## config.mk

```make
export PLATFORM = ihp-sg13g2
export DESIGN_NAME = store_buffer
export DESIGN_NICKNAME = d
export VERILOG_FILES = /design/src/rtl/store_buffer.sv
export SDC_FILE = /design/constraint.sdc
export NUM_CORES = 1
export LEC_CHECK = 0
export BUFFER_PORTS_ARGS = -buffer_cell sg13g2_buf_2
export CAP_MARGIN = 10
export CORE_ASPECT_RATIO = 1.25
export CORE_MARGIN = 18
export CORE_UTILIZATION = 50
export CTS_BUF_LIST = sg13g2_buf_8
export CTS_CLUSTER_DIAMETER = 50
export DETAILED_ROUTE_END_ITERATION = 12
export PLACE_DENSITY = 0.72
export SYNTH_ARGS = -nofsm -noshare
export SYNTH_HDL_FRONTEND = slang
export SYNTH_SLANG_ARGS = --single-unit
export TNS_END_PERCENT = 5
```

## constraint.sdc

```tcl
create_clock -name clk -period 2.23 [get_ports clk]
set_input_delay 0.3345 -clock clk [delete_from_list [all_inputs] [get_ports clk]]
set_output_delay 0.3345 -clock clk [all_outputs]
set_load 0.01 [all_outputs]
```

## src/rtl/store_buffer.sv

```systemverilog
// Circular store FIFO that drains to the dcache in order and forwards word loads from the youngest matching store.
// dc_req rises one cycle after a store is enqueued into an empty buffer; st_ready is !full, so a same-cycle drain does not admit a store.
module store_buffer #(
  parameter int WORD_WIDTH    = 32,
  parameter int ADDRESS_WIDTH = 32,
  parameter int NUM_ENTRIES   = 4
) (
  input  logic                           clk,
  input  logic                           reset,
  input  logic                           st_valid,
  input  logic [ADDRESS_WIDTH-1:0]       st_addr,
  input  logic [WORD_WIDTH-1:0]          st_data,
  input  logic                           st_byte,
  output logic                           st_ready,
  input  logic                           ld_valid,
  input  logic [ADDRESS_WIDTH-1:0]       ld_addr,
  output logic                           fwd_hit,
  output logic [WORD_WIDTH-1:0]          fwd_data,
  output logic                           fwd_stall,
  output logic                           dc_req,
  output logic [ADDRESS_WIDTH-1:0]       dc_addr,
  output logic [WORD_WIDTH-1:0]          dc_data,
  output logic                           dc_byte,
  input  logic                           dc_ack,
  output logic                           empty,
  output logic                           full,
  output logic [$clog2(NUM_ENTRIES):0]   count
);

  localparam int PTR_W = $clog2(NUM_ENTRIES);
  localparam int CNT_W = PTR_W + 1;

  logic [ADDRESS_WIDTH-1:0] ent_addr [NUM_ENTRIES];
  logic [WORD_WIDTH-1:0]    ent_data [NUM_ENTRIES];
  logic [NUM_ENTRIES-1:0]   ent_byte;
  logic [NUM_ENTRIES-1:0]   ent_valid;

  logic [PTR_W-1:0] head;
  logic [PTR_W-1:0] tail;
  logic             enq;
  logic             deq;

  logic                  match_found;
  logic                  match_byte;
  logic [WORD_WIDTH-1:0] match_data;
  logic [PTR_W-1:0]      idx;
  logic                  unused_ld_lsb;

  assign empty    = (count == '0);
  assign full     = (count == CNT_W'(NUM_ENTRIES));
  assign st_ready = !full;
  assign enq      = st_valid && st_ready;
  assign dc_req   = !empty;
  assign deq      = dc_req && dc_ack;

  assign dc_addr  = empty ? '0 : ent_addr[head];
  assign dc_data  = empty ? '0 : ent_data[head];
  assign dc_byte  = !empty && ent_byte[head];

  // Loads are word-aligned, so only the word index takes part in matching.
  assign unused_ld_lsb = ^ld_addr[1:0];

  always_ff @(posedge clk or posedge reset) begin
    if (reset) begin
      head      <= '0;
      tail      <= '0;
      count     <= '0;
      ent_valid <= '0;
    end else begin
      if (deq) begin
        ent_valid[head] <= 1'b0;
        head            <= head + PTR_W'(1);
      end
      if (enq) begin
        ent_valid[tail] <= 1'b1;
        tail            <= tail + PTR_W'(1);
      end
      case ({enq, deq})
        2'b10:   count <= count + CNT_W'(1);
        2'b01:   count <= count - CNT_W'(1);
        default: count <= count;
      endcase
    end
  end

  // Payload needs no reset: it is only observed through valid entries.
  always_ff @(posedge clk) begin
    if (enq) begin
      ent_addr[tail] <= st_addr;
      ent_data[tail] <= st_data;
      ent_byte[tail] <= st_byte;
    end
  end

  // Walk oldest to youngest from head so the last hit is the youngest store.
  always_comb begin
    match_found = 1'b0;
    match_byte  = 1'b0;
    match_data  = '0;
    idx         = '0;
    for (int i = 0; i < NUM_ENTRIES; i++) begin
      idx = head + PTR_W'(i);
      if (ent_valid[idx] &&
          ent_addr[idx][ADDRESS_WIDTH-1:2] == ld_addr[ADDRESS_WIDTH-1:2]) begin
        match_found = 1'b1;
        match_byte  = ent_byte[idx];
        match_data  = ent_data[idx];
      end
    end
  end

  always_comb begin
    fwd_hit   = 1'b0;
    fwd_stall = 1'b0;
    fwd_data  = '0;
    if (ld_valid && match_found) begin
      if (match_byte) begin
        fwd_stall = 1'b1;
      end else begin
        fwd_hit  = 1'b1;
        fwd_data = match_data;
      end
    end
  end

endmodule

```

## ihp-sg13g2_excerpts/config.mk

```make
# From ihp-sg13g2/config.mk (excerpt)
# The design's config.mk overrides what is set with ?=.
export DONT_USE_CELLS += \
sg13g2_lgcp_1 \
sg13g2_sighold \
sg13g2_slgcp_1 \
sg13g2_dfrbp_2
export CORE_MARGIN ?= 17.5
export PLACE_DENSITY ?= 0.65
export MIN_ROUTING_LAYER    ?= Metal2
export MAX_ROUTING_LAYER    ?= Metal5
```

## ihp-sg13g2_excerpts/tech.lef

```lef
# From ihp-sg13g2/lef/sg13g2_tech.lef (excerpt)
LAYER Metal2
  TYPE ROUTING ;
  DIRECTION VERTICAL ;
  PITCH 0.48 ;
  WIDTH 0.20 ;
END Metal2
LAYER Metal3
  TYPE ROUTING ;
  DIRECTION HORIZONTAL ;
  PITCH 0.42 ;
  WIDTH 0.20 ;
END Metal3
LAYER Metal4
  TYPE ROUTING ;
  DIRECTION VERTICAL ;
  PITCH 0.48 ;
  WIDTH 0.20 ;
END Metal4
LAYER Metal5
  TYPE ROUTING ;
  DIRECTION HORIZONTAL ;
  PITCH 0.42 ;
  WIDTH 0.20 ;
END Metal5
# From ihp-sg13g2/lef/sg13g2_stdcell.lef (excerpt)
SITE CoreSite
  CLASS CORE ;
  SIZE 0.48 BY 3.78 ;
END CoreSite
```

## ihp-sg13g2_excerpts/setRC.tcl

```tcl
# From ihp-sg13g2/setRC.tcl (excerpt)
# Resistance in kohm and capacitance in pF, per um of wire. Final timing uses extracted values instead.
set_layer_rc -layer Metal2 -resistance 2.53519E-03 -capacitance 1.69121E-04
set_layer_rc -layer Metal3 -resistance 1.54329E-03 -capacitance 1.82832E-04
set_layer_rc -layer Metal4 -resistance 6.31424E-04 -capacitance 1.66454E-04
set_layer_rc -layer Metal5 -resistance 6.84051E-04 -capacitance 8.57431E-05
set_wire_rc -signal -resistance 2.07259E-03 -capacitance 1.73072E-04
set_wire_rc -clock -resistance 2.48603E-03 -capacitance 1.44812E-04
```

## ihp-sg13g2_excerpts/cells.lib

```liberty
/* Excerpt of the cell library that the flow read, with its values unchanged. Cells: for some kinds
   of gate, the type with the most instances after synthesis (run 1). It also covers part of the
   worst setup path after layout (run 1). Some of that path's arcs have their delay table, with only
   the index points near the path's slews and loads. Further tables are examples, with their first
   few index points only. Other cells, attributes and tables are omitted. */
/* ihp-sg13g2/lib/sg13g2_stdcell_typ_1p20V_25C.lib */
library (sg13g2_stdcell_typ_1p20V_25C) {
  delay_model : table_lookup;
  capacitive_load_unit (1,pf);
  leakage_power_unit : "1pW";
  time_unit : "1ns";
  voltage_unit : "1V";
  nom_temperature : 25;
  nom_voltage : 1.2;
  operating_conditions (sg13g2_stdcell_typ_1p20V_25C) {
    process : 1;
    temperature : 25;
    voltage : 1.2;
  }
  power_lut_template (POWER_7x7ds1) {
    variable_1 : input_transition_time;
    variable_2 : total_output_net_capacitance;
  }
  lu_table_template (TIMING_DELAY_7x7ds1) {
    variable_1 : input_net_transition;
    variable_2 : total_output_net_capacitance;
  }
  power_lut_template (passive_POWER_7x1ds1) {
    variable_1 : input_transition_time;
  }
  cell (sg13g2_and3_1) {
    area : 12.7008;
    pin (X) {
      direction : "output";
      function : "(A*B*C)";
      timing () {
        related_pin : "A";
        timing_sense : positive_unate;
        timing_type : combinational;
        cell_fall (TIMING_DELAY_7x7ds1) {
          index_1 ("0.0966, 0.174, 0.3294");
          index_2 ("0.001, 0.0234, 0.039");
          values ( \
            "0.0950463, 0.153547, 0.18865", \
            "0.117302, 0.177467, 0.212699", \
            "0.148083, 0.212674, 0.248002" \
          );
        }
      }
    }
    pin (A) {
      direction : "input";
      capacitance : 0.00253572;
    }
    pin (B) {
      direction : "input";
      capacitance : 0.00251441;
    }
    pin (C) {
      direction : "input";
      capacitance : 0.00252248;
    }
  }
  cell (sg13g2_buf_1) {
    area : 7.2576;
    cell_leakage_power : 110.317;
    pin (X) {
      direction : "output";
      function : "A";
    }
    pin (A) {
      direction : "input";
      capacitance : 0.00226339;
    }
  }
  cell (sg13g2_buf_2) {
    area : 9.072;
    pin (X) {
      direction : "output";
      function : "A";
      timing () {
        related_pin : "A";
        timing_sense : positive_unate;
        timing_type : combinational;
        cell_rise (TIMING_DELAY_7x7ds1) {
          index_1 ("0.0186, 0.0966, 0.174");
          index_2 ("0.001, 0.0468");
          values ( \
            "0.0560683, 0.126202", \
            "0.0935084, 0.164723", \
            "0.117733, 0.190429" \
          );
        }
      }
    }
    pin (A) {
      direction : "input";
      capacitance : 0.00261926;
    }
  }
  cell (sg13g2_dfrbpq_1) {
    area : 48.9888;
    cell_leakage_power : 510.516;
    pin (Q) {
      direction : "output";
      function : "IQ";
    }
    pin (CLK) {
      direction : "input";
      capacitance : 0.00276968;
      internal_power () {
        rise_power (passive_POWER_7x1ds1) {
          index_1 ("0.0186, 0.0966, 0.174");
          values ( \
            "0.0110468, 0.0106605, 0.0106869" \
          );
        }
      }
    }
    pin (D) {
      direction : "input";
      capacitance : 0.00141962;
    }
    pin (RESET_B) {
      direction : "input";
      capacitance : 0.00508666;
    }
    ff (IQ,IQN) {
      clear : "RESET_B'";
      clocked_on : "CLK";
      next_state : "D";
    }
  }
  cell (sg13g2_dfrbpq_2) {
    area : 50.8032;
    pin (Q) {
      direction : "output";
      function : "IQ";
      timing () {
        related_pin : "CLK";
        timing_sense : non_unate;
        timing_type : rising_edge;
        cell_rise (TIMING_DELAY_7x7ds1) {
          index_1 ("0.0186, 0.0966");
          index_2 ("0.001, 0.0468");
          values ( \
            "0.167479, 0.239245", \
            "0.205028, 0.276785" \
          );
        }
      }
    }
    pin (CLK) {
      direction : "input";
      capacitance : 0.00277906;
    }
    pin (D) {
      direction : "input";
      capacitance : 0.00142328;
    }
    pin (RESET_B) {
      direction : "input";
      capacitance : 0.00513072;
    }
    ff (IQ,IQN) {
      clear : "RESET_B'";
      clocked_on : "CLK";
      next_state : "D";
    }
  }
  cell (sg13g2_mux2_1) {
    area : 18.144;
    cell_leakage_power : 246.339;
    pin (X) {
      direction : "output";
      function : "(!S*A0)+(S*A1)";
      internal_power () {
        related_pin : "S";
        rise_power (POWER_7x7ds1) {
          index_1 ("0.0186, 0.0966, 0.174");
          index_2 ("0.001, 0.0234");
          values ( \
            "0.00907677, 0.00945737", \
            "0.00898543, 0.00934673", \
            "0.00895423, 0.00924473" \
          );
        }
      }
    }
    pin (A0) {
      direction : "input";
      capacitance : 0.00278055;
    }
    pin (A1) {
      direction : "input";
      capacitance : 0.00288461;
    }
    pin (S) {
      direction : "input";
      capacitance : 0.00505031;
    }
  }
  cell (sg13g2_nand4_1) {
    area : 10.8864;
    pin (Y) {
      direction : "output";
      function : "!(A*B*C*D)";
      timing () {
        related_pin : "B";
        timing_sense : negative_unate;
        timing_type : combinational;
        cell_fall (TIMING_DELAY_7x7ds1) {
          index_1 ("0.174, 0.3294");
          index_2 ("0.001, 0.0234");
          values ( \
            "0.115536, 0.311595", \
            "0.142168, 0.366828" \
          );
        }
      }
    }
    pin (A) {
      direction : "input";
      capacitance : 0.00287103;
    }
    pin (B) {
      direction : "input";
      capacitance : 0.00301034;
    }
    pin (C) {
      direction : "input";
      capacitance : 0.00302907;
    }
    pin (D) {
      direction : "input";
      capacitance : 0.00299934;
    }
  }
  cell (sg13g2_nor2_1) {
    area : 7.2576;
    cell_leakage_power : 82.9235;
    pin (Y) {
      direction : "output";
      function : "!(A+B)";
    }
    pin (A) {
      direction : "input";
      capacitance : 0.00304068;
    }
    pin (B) {
      direction : "input";
      capacitance : 0.00291906;
    }
  }
  cell (sg13g2_nor4_2) {
    area : 21.7728;
    pin (Y) {
      direction : "output";
      function : "!(A+B+C+D)";
      timing () {
        related_pin : "A";
        timing_sense : negative_unate;
        timing_type : combinational;
        cell_rise (TIMING_DELAY_7x7ds1) {
          index_1 ("0.0186, 0.0966, 0.174");
          index_2 ("0.001, 0.0468, 0.078");
          values ( \
            "0.111204, 0.386114, 0.570494", \
            "0.13666, 0.41212, 0.597162", \
            "0.153314, 0.431654, 0.616906" \
          );
        }
      }
    }
    pin (A) {
      direction : "input";
      capacitance : 0.00575888;
    }
    pin (B) {
      direction : "input";
      capacitance : 0.00571716;
    }
    pin (C) {
      direction : "input";
      capacitance : 0.00567206;
    }
    pin (D) {
      direction : "input";
      capacitance : 0.00553397;
    }
  }
  cell (sg13g2_xnor2_1) {
    area : 14.5152;
    cell_leakage_power : 194.767;
    pin (Y) {
      direction : "output";
      function : "!(A^B)";
    }
    pin (A) {
      direction : "input";
      capacitance : 0.00562179;
    }
    pin (B) {
      direction : "input";
      capacitance : 0.00508831;
    }
  }
}
```

-- The excerpt's cells in the synthesized netlist (run 1)
- cells by type (library cell ; count ; area of all instances (sq um)):
    mux2_1 ; 622 ; 11285.6
    dfrbpq_1 ; 271 ; 13276.0
    buf_1 ; 140 ; 1016.1
    nor2_1 ; 128 ; 929.0
    xnor2_1 ; 79 ; 1146.7
    nand4_1 ; 55 ; 598.8
    buf_2 ; 36 ; 326.6
    and3_1 ; 34 ; 431.8
    nor4_2 ; 31 ; 675.0
    types not in the excerpt (26) ; 626 ; 7454.3
    total ; 2022 ; 37139.7

-- Worst setup path after layout (run 1), arc by arc
Extracted parasitics: loads include the wires, and delays are computed at the effective capacitance, not at the whole load.
- path type: flip-flop to output port
- launch clock arrival: 0.3134 ns
- arcs (library cell ; pins ; edges ; input wire delay (ns) ; input transition (ns) ; fanout ; output load (pF) ; arc delay (ns) ; arrival at the output (ns)):
    dfrbpq_2 ; CLK->Q ; rise->rise ; 0.0000 ; 0.0346 ; 2 ; 0.0379 ; 0.2326 ; 0.5461
    buf_16 ; A->X ; rise->rise ; 0.0004 ; 0.0870 ; 7 ; 0.0890 ; 0.1056 ; 0.6521
    buf_4 ; A->X ; rise->rise ; 0.0009 ; 0.0372 ; 8 ; 0.0533 ; 0.1232 ; 0.7762
    mux2_1 ; S->X ; rise->fall ; 0.0008 ; 0.0679 ; 4 ; 0.0201 ; 0.2158 ; 0.9929
    nand3_1 ; C->Y ; fall->rise ; 0.0003 ; 0.0867 ; 1 ; 0.0157 ; 0.1079 ; 1.1010
    nand4_1 ; A->Y ; rise->fall ; 0.0004 ; 0.0896 ; 1 ; 0.0050 ; 0.1138 ; 1.2152
    a221oi_1 ; C1->Y ; fall->rise ; 0.0000 ; 0.1013 ; 1 ; 0.0116 ; 0.1713 ; 1.3866
    nand4_1 ; B->Y ; rise->fall ; 0.0002 ; 0.2059 ; 1 ; 0.0040 ; 0.1485 ; 1.5353
    buf_2 ; A->X ; fall->fall ; 0.0000 ; 0.1024 ; 2 ; 0.0129 ; 0.1154 ; 1.6508
    nor4_2 ; A->Y ; fall->rise ; 0.0001 ; 0.0342 ; 1 ; 0.0268 ; 0.2708 ; 1.9217
    buf_8 ; A->X ; rise->rise ; 0.0008 ; 0.2770 ; 5 ; 0.0525 ; 0.1630 ; 2.0855
    buf_2 ; A->X ; rise->rise ; 0.0024 ; 0.0483 ; 4 ; 0.0293 ; 0.1138 ; 2.2017
    nand4_1 ; D->Y ; rise->fall ; 0.0004 ; 0.0695 ; 1 ; 0.0132 ; 0.1976 ; 2.3997
    and3_1 ; A->X ; fall->fall ; 0.0003 ; 0.1827 ; 1 ; 0.0120 ; 0.1486 ; 2.5485
    nor4_2 ; A->Y ; fall->rise ; 0.0003 ; 0.0505 ; 1 ; 0.0123 ; 0.1894 ; 2.7383
    buf_2 ; A->X ; rise->rise ; 0.0002 ; 0.1592 ; 1 ; 0.0138 ; 0.1333 ; 2.8718
- data arrival time: 2.8721 ns
- required time: 1.8955 ns
- slack: -0.9766 ns

==> results.tsv, run 1 <==
metric	value	unit
yosysWarnings	1	
cpLargestDelayFamily	simple AND/OR/NAND/NOR gates	
drc_errors	0	
max_cap_violations	0	
grt_pass1_wl	141000	um
grt_max_degree	9	
drt-total-wl	95600	um
hold_depth	2	
grt_pass1_vias	19039	
initial_core_util	50.5	%
fmax	0.312	GHz
power.share.clock	10.5	%
dieHeight	341	um
violations	negative setup slack	
synthCells	2022	
r2r_slack	370	ps
crit_path_cell_trace	buf_16, buf_4, mux2_1, nand3_1, nand4_1, a221oi_1, nand4_1, buf_2, nor4_2, buf_8, buf_2, nand4_1, and3_1, nor4_2, buf_2	
finalSetupViolations	36	
min_period	3210	ps
combPwrFrac	56.0	%
final.setup.worst_slack	-977	ps
core_area	73600	um^2
die_w	280	um
hold_start	st_addr[16]	
antenna_found_initial	0	
cts.sinks	271	
cp-start-kind	flop	
detail_route.iter0.violations	1565	
drv_fanout	0	
r2r_cells	9	
worst_pin_slew	348	ps
synth_area_per_cell	18.4	um^2
worstPathBufferInverterCount	6	
worst_setup_path_end_kind	primary output	
cp_max_fo	8	
layout-drive-gt1-share	17.9	%
hold_slack	238	ps
vias	19500	
swShare	33.1	%
cp_data_required_time	1900	ps
ys_seq_elements	271	
postPlaceCellArea	45000	um^2
outcome	finished, violations left	
ioPinCount	208	
final_nets	3192	
htreeDepth	3	
powerDensity	704	nW/um^2
drt_pass1_iterations	7	
power_leakage	1970	nW
grt_util_all_layers	12.8	%
power.total	33.7	mW
grt_use_metal2	33.0	%
place_congestion	0.628	
setup_tns	-30240	ps
power.switching	11.2	mW
placed_cells	3000	
clk_latency	310	ps
synthDistinctLibCells	35	
cpPeakStageDelay	270	ps
cts_buffer_depth	3	
rsz0062_at_grt	yes	
peakVddDrop	11.3	mV
vias_per_cell	6.26	
area_growth	28.9	%
final_area	47900	um^2
fin_skew	12.9	ps
use_metal4	1.52	%
cts_made_buffers	51	
path_clk_slew	30	ps
arrival	2870	ps
syn_area	37100	um^2
crit_slowest_cell	nor4_2	
final_hold_viol_count	0	
r2r_end	ent_data[0][22]$_DFFE_PP_	
taps	0	
holdPathEnd	ent_addr[1][16]$_DFFE_PP_	
num_antenna_cells	0	
busiest_layer	Metal2	
period_share	144	%
cts_tree	built	
placementRows	80	
synth_sequential_area_ratio	35.7	%
max_slew_margin	86.1	%
p_int	22.6	mW
dieArea	95300	um^2
ant_nets	0	
grtUsagemetal3	18.2	%
gr-total-overflow	0	
cts.hold.buffers_added	0	
dpl.hpwl	78600	um
post_drt_wl_per_cell	30.7	um
drv_slew	0	
cts-root-buf	buf_8	
power_frac_seq	33.5	%
numPortBuffers	205	
r2r_start	count[0]$_DFFE_PP0P_	
hold_path_class	in2reg	
instances_no_fill	3114	
crit_type	reg2out	
==> flip-flops by register name, indices dropped and copies added (netlist names) <==
register / count
tail: 2
head: 2
ent_byte: 4
count: 3
ent_addr: 128
ent_data: 128
ent_valid: 4
==> logic make-up (layout without fill, tap and decap cells) <==
group / after synthesis / count (layout) / synth area share [%]
compound gates: 124 / 124 / 3.35
xor+xnor: 91 / 91 / 3.56
simple gates: 630 / 630 / 17.0
buf+inv: 254 / 1087 / 7.13
mux: 651 / 651 / 33.2
other cells: 1 / 260 / 0.0195
flops: 271 / 271 / 35.7
==> layer usage <==
layer   up-vias  wire length [um]
Metal4       22              8070
Metal2     9086             49800
Metal5        -               144
Metal3      958             37600
Metal1     9434                 -
==> synthesized netlist by cell type <==
cell      instances  area, um^2
nor2b_1          48         435
nor4_2           31         675
and4_1           34         494
buf_16           12         544
dfrbpq_1        271       13300
buf_8            14         330
xnor2_1          79        1150
a21oi_1          54         490
buf_1           140        1020
nand3b_1          6        76.2
mux2_2            4        79.8
buf_2            36         327
a22oi_1          27         293
nor4_1           21         229
o21ai_1          28         254
or4_1             7         102
tiehi             1        7.26
mux4_1           25         953
nand2b_1         15         136
or2_1            31         281
inv_1            34         185
a221oi_1         10         145
or3_1             5        63.5
inv_2             2        14.5
nor3_1           59         535
and2_1           62         562
buf_4            16         232
nand3_1          51         463
and3_1           34         432
nand4_1          55         599
nand2_1          43         312
a21o_1            5        63.5
xor2_1           12         174
mux2_1          622       11300
nor2_1          128         929
==> area by class of cell <==
class	instances	area, um^2
tie	260	1890
sequential	271	13300
fill	3561	25700
multi-input combinational	1496	21400
clock buffer	60	1420
timing repair buffer	974	9510
inverter	36	210
clock inverter	17	178
==> placed cells by master (no fill, tap or decap), types with 6 or more instances in the layout <==
cell and instances:
nor2_1 128, mux2_2 14, inv_1 40, a21oi_1 52
and2_1 62, nor4_2 43, xnor2_1 79, nand3_1 51
nor4_1 9, a221oi_1 10, mux2_1 612, xor2_1 12
nand2_1 41, tiehi 260, nor2b_1 47, buf_1 556
mux4_1 25, and4_1 34, inv_8 6, or4_1 7
nand3b_1 6, buf_2 301, dfrbpq_1 269, nor3_1 57
buf_4 35, nand2b_1 15, o21ai_1 28, a22oi_1 27
buf_16 14, nand4_1 55, and3_1 34, or2_1 31
buf_8 128
==> power by group through the flow <==
stage	clock network [mW]	logic, mW	registers, mW
global placement	0	17.3	11.2
global route	3.72	20.2	11.5
floorplan	0	11.9	10.8
CTS	3.53	18.4	11.3
finish	3.53	18.9	11.3
detailed placement	0	17.7	11.3
==> worst max path at each step <==
stage	startpoint	end	slack (ps)	cells after the start
after floorplan	head[0]$_DFFE_PP0P_	fwd_data[10]	-50	16
final	head[0]$_DFFE_PP0P_	fwd_data[28]	-980	15
after global placement	head[0]$_DFFE_PP0P_	fwd_data[2]	-840	15
after CTS	head[0]$_DFFE_PP0P_	fwd_data[27]	-900	16
after detailed placement	head[0]$_DFFE_PP0P_	fwd_data[5]	-860	15
after global routing	head[0]$_DFFE_PP0P_	fwd_data[28]	-1140	17
==> per-stage QoR <==
| stage | worst slack (ps) | util, % |
|---|---|---|
| 4_1_cts | -904 | 64.5 |
| 6_report | -977 | 65.1 |
| 2_1_floorplan | -54.7 | - |
| 5_1_grt | -1140 | 65.1 |
| 3_3_place_gp | -836 | 61.2 |
| 3_5_place_dp | -856 | 61.2 |
==> timing repair <==
action,in CTS,in global routing
setup buffers,17,23
endpoints found under the setup margin,66,61
pin swaps,25,33
gates resized for setup,116,45
No activity file was read; power rests on OpenSTA's default activity.
==> inputs of run 2 (changes only) <==
Settings changed: ABC_AREA from default to 1, PLACE_DENSITY 0.72 to 0.69.
Clock period 2.23 ns to 3.5 ns, I/O delays scaled along.
==> results.tsv, run 2 <==
metric	value	unit	change
cp_max_fo	8		unchanged
synth-main-ff-cell	dfrbpq_1		unchanged
gr-total-overflow	0		unchanged
yosysMostFrequentCell	nand2_1		was mux2_1
antenna_found_initial	0		unchanged
fin_skew	10.8	ps	was 12.9 ps
setup_tns	0	ps	was -30,240 ps
synth_xor_area_share	1.15	%	was 3.56%
cpLargestDelayFamily	simple AND/OR/NAND/NOR gates		unchanged
arrival	2770	ps	was 2870 ps
dieArea	100000	um^2	was 95,300 um^2
peakVddDrop	13.4	mV	was 11.3 mV
core_area	77500	um^2	was 73,600 um^2
die_w	287	um	was 280 um
rsz0062_at_grt	yes		unchanged
synth_sequential_area_ratio	33.8	%	was 35.7%
hold_path_class	reg2reg		was in2reg
placementRows	82		was 80
synthDistinctLibCells	30		was 35
cp-start-kind	flop		unchanged
grt_max_degree	9		unchanged
cts-root-buf	buf_8		unchanged
htreeDepth	3		unchanged
cts_tree	built		unchanged
initial_core_util	50.6	%	was 50.5%
place_congestion	0.542		was 0.628
period_share	94.1	%	
layout_commonest_cell	nand2_1		was mux2_1
outcome	finished clean		was finished, violations left
cts.sinks	271		unchanged
taps	0		unchanged
power_leakage	2270	nW	was 1970 nW
syn_area	39200	um^2	was 37,100 um^2
p_int	10.6	mW	was 22.6 mW
num_antenna_cells	0		unchanged
postPlaceCellArea	41800	um^2	was 45,000 um^2
yosysTopAreaCell	dfrbpq_1		unchanged
reg_top3	ent_addr (128), ent_data (128)		unchanged
drt_pass1_iterations	5		was 7
synth_comb_area_leader	simple AND/OR/NAND/NOR gates		was multiplexers
layout-drive-gt1-share	12.4	%	was 17.9%
final_area	43600	um^2	was 47,900 um^2
cpPeakStageDelay	250	ps	was 270 ps
synth_area_per_cell	11.8	um^2	was 18.4 um^2
cts_buffer_depth	3		unchanged
grt_pass1_vias	21033		was 19,039
yosysTopAreaCellShare	33.8	%	was 35.7%
grt_util_all_layers	11.9	%	was 12.8%
vias_per_cell	5.73		was 6.26
synthCells	3312		was 2,022
dieHeight	349	um	was 341 um
numPortBuffers	205		unchanged
cts_made_buffers	50		was 51
power_frac_seq	37.7	%	was 33.5%
crit_type	reg2out		unchanged
detail_route.iter0.violations	1523		was 1,565
ant_nets	0		unchanged
clk_latency	320	ps	was 310 ps
hold_slack	288	ps	was 238 ps
finalSetupViolations	0		was 36
swShare	41.8	%	was 33.1%
dpl.hpwl	77000	um	was 78,600 um
grt_pass1_wl	142000	um	was 141,000 um
drt-total-wl	92200	um	was 95,600 um
worstPathBufferInverterCount	9		was 6
vias	22599		was 19,500
yosys.area_share.simple	37.1	%	was 17.0%
max_cap_violations	0		unchanged
max_slew_margin	82.2	%	was 86.1%
min_period	3290	ps	
utilization	56.2	%	was 65.1%
drv_fanout	0		unchanged
power.switching	7.63	mW	was 11.2 mW
combPwrFrac	50.3	%	was 56.0%
ys_seq_elements	271		unchanged
worst_setup_path_end_kind	primary output		unchanged
area_growth	11.0	%	was 28.9%
mostFrequentLayoutCells	nand2_1 (1,185), o21ai_1 (542), nor2_1 (275)		was mux2_1 (612), buf_1 (556), buf_2 (301)
fmax	0.304	GHz	
fillerInstances	4750		was 3,561
yosysWarnings	1		unchanged
path_clk_slew	30	ps	about the same
critPathMostFrequentCell	nand2_2		
synth_compound_area_share	14.9	%	was 3.35%
synth_area_leaders	dfrbpq_1 (34%), nand2_1 (22%), o21ai_1 (13%)		was dfrbpq_1 (36%), mux2_1 (30%), xnor2_1 (3.1%)
worst_pin_slew	446	ps	was 348 ps
synthMuxAreaShare	0	%	was 33.2%
final_hold_viol_count	0		unchanged
ioPinCount	208		unchanged
drv_slew	0		unchanged
crit_slowest_cell	dfrbpq_2		was nor4_2
powerDensity	419	nW/um^2	was 704 nW/um^2
ys_top_cells_by_count	nand2_1 (1,187), o21ai_1 (542), nor2_1 (276)		was mux2_1 (622), dfrbpq_1 (271), buf_1 (140)
post_drt_wl_per_cell	23.4	um	was 30.7 um
final_nets	4025		was 3,192
cp_data_required_time	2970	ps	was 1900 ps
drc_errors	0		unchanged
power.share.clock	12.0	%	was 10.5%
cts.hold.buffers_added	0		unchanged
## run 2: cell types whose count changed after synthesis, moves of 39 or more
cell | previous run | this run
o21ai_1 | 28 | 542
nor2_1 | 128 | 276
nand2_2 | 0 | 78
nor2_2 | 0 | 49
nand4_1 | 55 | 0
nand2_1 | 43 | 1187
mux2_1 | 622 | 0
nand3_1 | 51 | 180
and2_1 | 62 | 6
inv_1 | 34 | 249
xnor2_1 | 79 | 30
a21oi_1 | 54 | 93
## run 2: power groups by stage
stage	logic, mW	registers, mW	clock network [mW]
CTS	9.08	6.90	2.21
detailed placement	9.02	6.93	0
finish	9.19	6.89	2.19
global placement	8.77	6.88	0
global route	10.3	7.02	2.33
floorplan	7.20	6.62	0
## run 2: cells by family after synthesis
| kind of cell | count (synthesis) |
|---|---|
| xor+xnor | 31 |
| other cells | 1 |
| simple gates | 1867 |
| compound gates | 642 |
| buf+inv | 500 |
| flops | 271 |
## run 2: through the flow
step	instances	power, mW	setup WS, ps
floorplan	3571	13.8	1250
global placement	3860	15.6	243
detailed placement	3860	15.9	208
CTS	3937	18.2	35.8
global route	3945	19.7	-56.6
finish	3945	18.3	207
## run 2: cell type report
cell class	instances	area [um^2]	area share (%)
Clock buffer	59	1390	3.19
Clock inverter	15	154	0.354
Inverter	255	1420	3.26
Multi-Input combinational cell	2540	20900	47.9
Sequential cell	271	13300	30.5
Tie cell	260	1890	4.33
Timing Repair Buffer	545	4570	10.5
## run 2: tightest hold or removal path, stage by stage (launching register included)
cell,delay (ps)
dfrbpq_1,180
nand2_1,40
o21ai_1,40
## run 2: final timing paths
kind | from | to | slack, ps | cells past startpoint
setup / recovery | head[0]$_DFFE_PP0P_ | fwd_data[9] | 210 | 25
hold / removal | ent_data[3][18]$_DFFE_PP_ | ent_data[3][18]$_DFFE_PP_ | 290 | 2
setup reg to reg | count[0]$_DFFE_PP0P_ | ent_data[0][9]$_DFFE_PP_ | 1560 | 9
hold reg to reg | ent_data[3][18]$_DFFE_PP_ | ent_data[3][18]$_DFFE_PP_ | 290 | 2
max in group asynchronous | reset | ent_valid[0]$_DFF_PP0_ | 2720 | 3
min in group asynchronous | reset | count[2]$_DFFE_PP0P_ | 490 | 2
## run 2: per-layer routing
metal / share of wire, % / vias to the layer above / global-route usage (%) / wire length [um]
Metal4: 7.3 / 5 / 0.756 / 6760
Metal5: 0.026 / - / 0 / 24
Metal1: - / 11624 / - / -
Metal3: 39 / 885 / 16.7 / 36400
Metal2: 53 / 10085 / 31.6 / 49000
## run 2: timing repair
item | 4_1_cts | 5_1_grt
pin swaps | 0 | 5
setup buffers | 3 | 8
gates cloned | 0 | 0
endpoints found under the setup margin | 32 | 33
resized for setup | 10 | 51
==> inputs of run 3 (changes only) <==
Settings changed: ABC_AREA 1 to default, CORE_UTILIZATION 50 to 55, PLACE_DENSITY 0.69 to 0.76, SLEW_MARGIN from default to 15.
==> results.tsv, run 3 (same netlist as run 1, synthesis figures left out) <==
metric	value	unit	change
worstPathBufferInverterCount	5		was 9
outcome	finished clean		unchanged
power.switching	6.38	mW	was 7.63 mW
cts_buffer_depth	3		unchanged
placementRows	76		was 82
cp-start-kind	flop		unchanged
multiInputGateArea	21300	um^2	was 20,900 um^2
peakVddDrop	6.82	mV	was 13.4 mV
swShare	33.0	%	was 41.8%
gr-total-overflow	0		unchanged
grt_util_all_layers	12.4	%	was 11.9%
reg_top3	ent_addr (128), ent_data (128)		unchanged
layout-drive-gt1-share	16.3	%	was 12.4%
drt-total-wl	85300	um	was 92,200 um
dieHeight	327	um	was 349 um
taps	0		unchanged
power_frac_seq	37.5	%	was 37.7%
max_cap_violations	0		unchanged
cts.sinks	271		unchanged
fmax	0.291	GHz	was 0.304 GHz
mostFrequentLayoutCells	mux2_1 (617), dfrbpq_1 (270), tiehi (260)		was nand2_1 (1,185), o21ai_1 (542), nor2_1 (275)
combPwrFrac	50.9	%	was 50.3%
post_drt_wl_per_cell	32.5	um	was 23.4 um
cts_tree	built		unchanged
dpl.hpwl	69300	um	was 77,000 um
cpLargestDelayFamily	simple AND/OR/NAND/NOR gates		unchanged
place_congestion	0.628		was 0.542
ant_nets	0		unchanged
rsz0062_at_grt	yes		unchanged
dp_slack	74.1	ps	was 208 ps
crit_type	reg2out		unchanged
worst_pin_slew	564	ps	was 446 ps
fin_skew	10.7	ps	was 10.8 ps
power.share.clock	11.6	%	was 12.0%
grt_pass1_vias	17318		was 21,033
initial_core_util	55.8	%	was 50.6%
arrival	2910	ps	was 2770 ps
drt_pass1_iterations	5		unchanged
r2r_cells	9		unchanged
antenna_found_initial	0		unchanged
p_int	12.9	mW	was 10.6 mW
vias	17114		was 22,599
crit_path_cell_trace	buf_4, buf_2, mux4_1, xnor2_1, nor4_2, nand4_1, or4_1, or3_1, a221oi_1, nor3_2, buf_8, buf_4, nor4_2, buf_2		
endpoint	fwd_data[24]		was fwd_data[9]
r2r_start	count[0]$_DFFE_PP0P_		unchanged
dieArea	87700	um^2	was 100,000 um^2
htreeDepth	3		unchanged
core_area	66600	um^2	was 77,500 um^2
worst_setup_path_end_kind	primary output		unchanged
r2r_end	ent_addr[0][11]$_DFFE_PP_		was ent_data[0][9]$_DFFE_PP_
hold_start	ent_valid[1]$_DFF_PP0_		was ent_data[3][18]$_DFFE_PP_
final_area	42900	um^2	was 43,600 um^2
detail_route.iter0.violations	1323		was 1,523
period_share	98.2	%	was 94.1%
finalSetupViolations	0		unchanged
power_leakage	1770	nW	was 2270 nW
die_w	268	um	was 287 um
seqCellArea	13300	um^2	about the same
final_hold_viol_count	0		unchanged
grt_max_degree	9		unchanged
num_antenna_cells	0		unchanged
layout_commonest_cell	mux2_1		was nand2_1
fillerInstances	3241		was 4,750
max_slew_margin	77.5	%	was 82.2%
numPortBuffers	205		unchanged
crit_slowest_cell	or4_1		was dfrbpq_2
vias_per_cell	6.52		was 5.73
startpoint	head[0]$_DFFE_PP0P_		unchanged
drc_errors	0		unchanged
postPlaceCellArea	40500	um^2	was 41,800 um^2
cp_max_fo	8		unchanged
path_clk_slew	30	ps	about the same
final_nets	2702		was 4,025
cpPeakStageDelay	300	ps	was 250 ps
path_depth	14		was 25
cts-root-buf	buf_8		unchanged
grt_pass1_wl	127000	um	was 142,000 um
area_growth	15.6	%	was 11.0%
ioPinCount	208		unchanged
powerDensity	450	nW/um^2	was 419 nW/um^2
r2r_slack	1150	ps	was 1560 ps
hold_path_class	reg2reg		unchanged
cp_data_required_time	2970	ps	about the same
min_period	3440	ps	was 3290 ps
clk_latency	310	ps	was 320 ps
final.setup.worst_slack	63.2	ps	was 207 ps
drv_fanout	0		unchanged
cts_made_buffers	51		was 50
drv_slew	0		unchanged
==> run 3: cell types whose count changed in the layout (fill, tap and decap cells not counted), moves of 129 or more <==
cell,delta
nand2_1,-1142
inv_1,-216
mux2_1,+617
nor2_1,-148
o21ai_1,-514
nand3_1,-129
==> run 3: worst min-delay path: stages, from the launching register on <==
cell      delay [ps]
dfrbpq_1         190
o21ai_1           50
nand2_1           50
==> run 3: layer usage <==
layer / wire, um / GRT usage [%] / part of all wire [%] / up-vias
Metal4: 7080 / 1.89 / 8.3 / 16
Metal2: 42800 / 30.9 / 50 / 7912
Metal3: 35300 / 18.4 / 41 / 766
Metal5: 38 / 0 / 0.045 / -
Metal1: - / - / - / 8420
==> run 3: repair_timing <==
action                                  4_1_cts  5_1_grt
cloned                                        0        0
pin swaps                                     5       43
endpoints found under the setup margin       33       33
hold endpoints to repair                      0        0
setup buffers                                 2       24
resized for setup                            26       85
hold buffers                                  0        0
==> run 3: layout make-up <==
type                            count  share of cell area [%]
Multi-Input combinational cell   1496                    49.7
Sequential cell                   271                    30.9
Timing Repair Buffer              484                    10.8
Tie cell                          260                    4.39
Clock buffer                       61                    3.35
Inverter                           36                   0.465
Clock inverter                     17                   0.389
==> run 3: metrics by stage <==
stage / TNS (ps) / utilization [%] / hold slack [ps] / cells / total power, mW
2_1_floorplan: 0 / - / 274 / 2281 / 14.4
3_3_place_gp: 0 / 60.9 / 288 / 2521 / 16.5
3_5_place_dp: 0 / 60.9 / 304 / 2521 / 16.8
4_1_cts: -3.45 / 63.5 / 313 / 2601 / 19.2
5_1_grt: -1870 / 64.5 / 328 / 2625 / 20.3
6_report: 0 / 64.5 / 316 / 2625 / 19.3
==> run 3: worst min path at each step <==
stage,endpoint,slack (ps),cells after the start
detailed placement,ent_valid[1]$_DFF_PP0_,300,2
floorplan,ent_valid[2]$_DFF_PP0_,270,2
CTS,ent_valid[1]$_DFF_PP0_,310,2
global placement,tail[0]$_DFFE_PP0P_,290,1
global route,tail[0]$_DFFE_PP0P_,330,1
finish,ent_valid[1]$_DFF_PP0_,320,2
==> run 3: power by group through the flow <==
stage	Clock [mW]	Combinational [mW]	Sequential (mW)
final	2.25	9.83	7.24
after global routing	2.38	10.5	7.40
after CTS	2.26	9.65	7.24
after detailed placement	0	9.55	7.28
after global placement	0	9.38	7.17
after floorplan	0	7.55	6.85
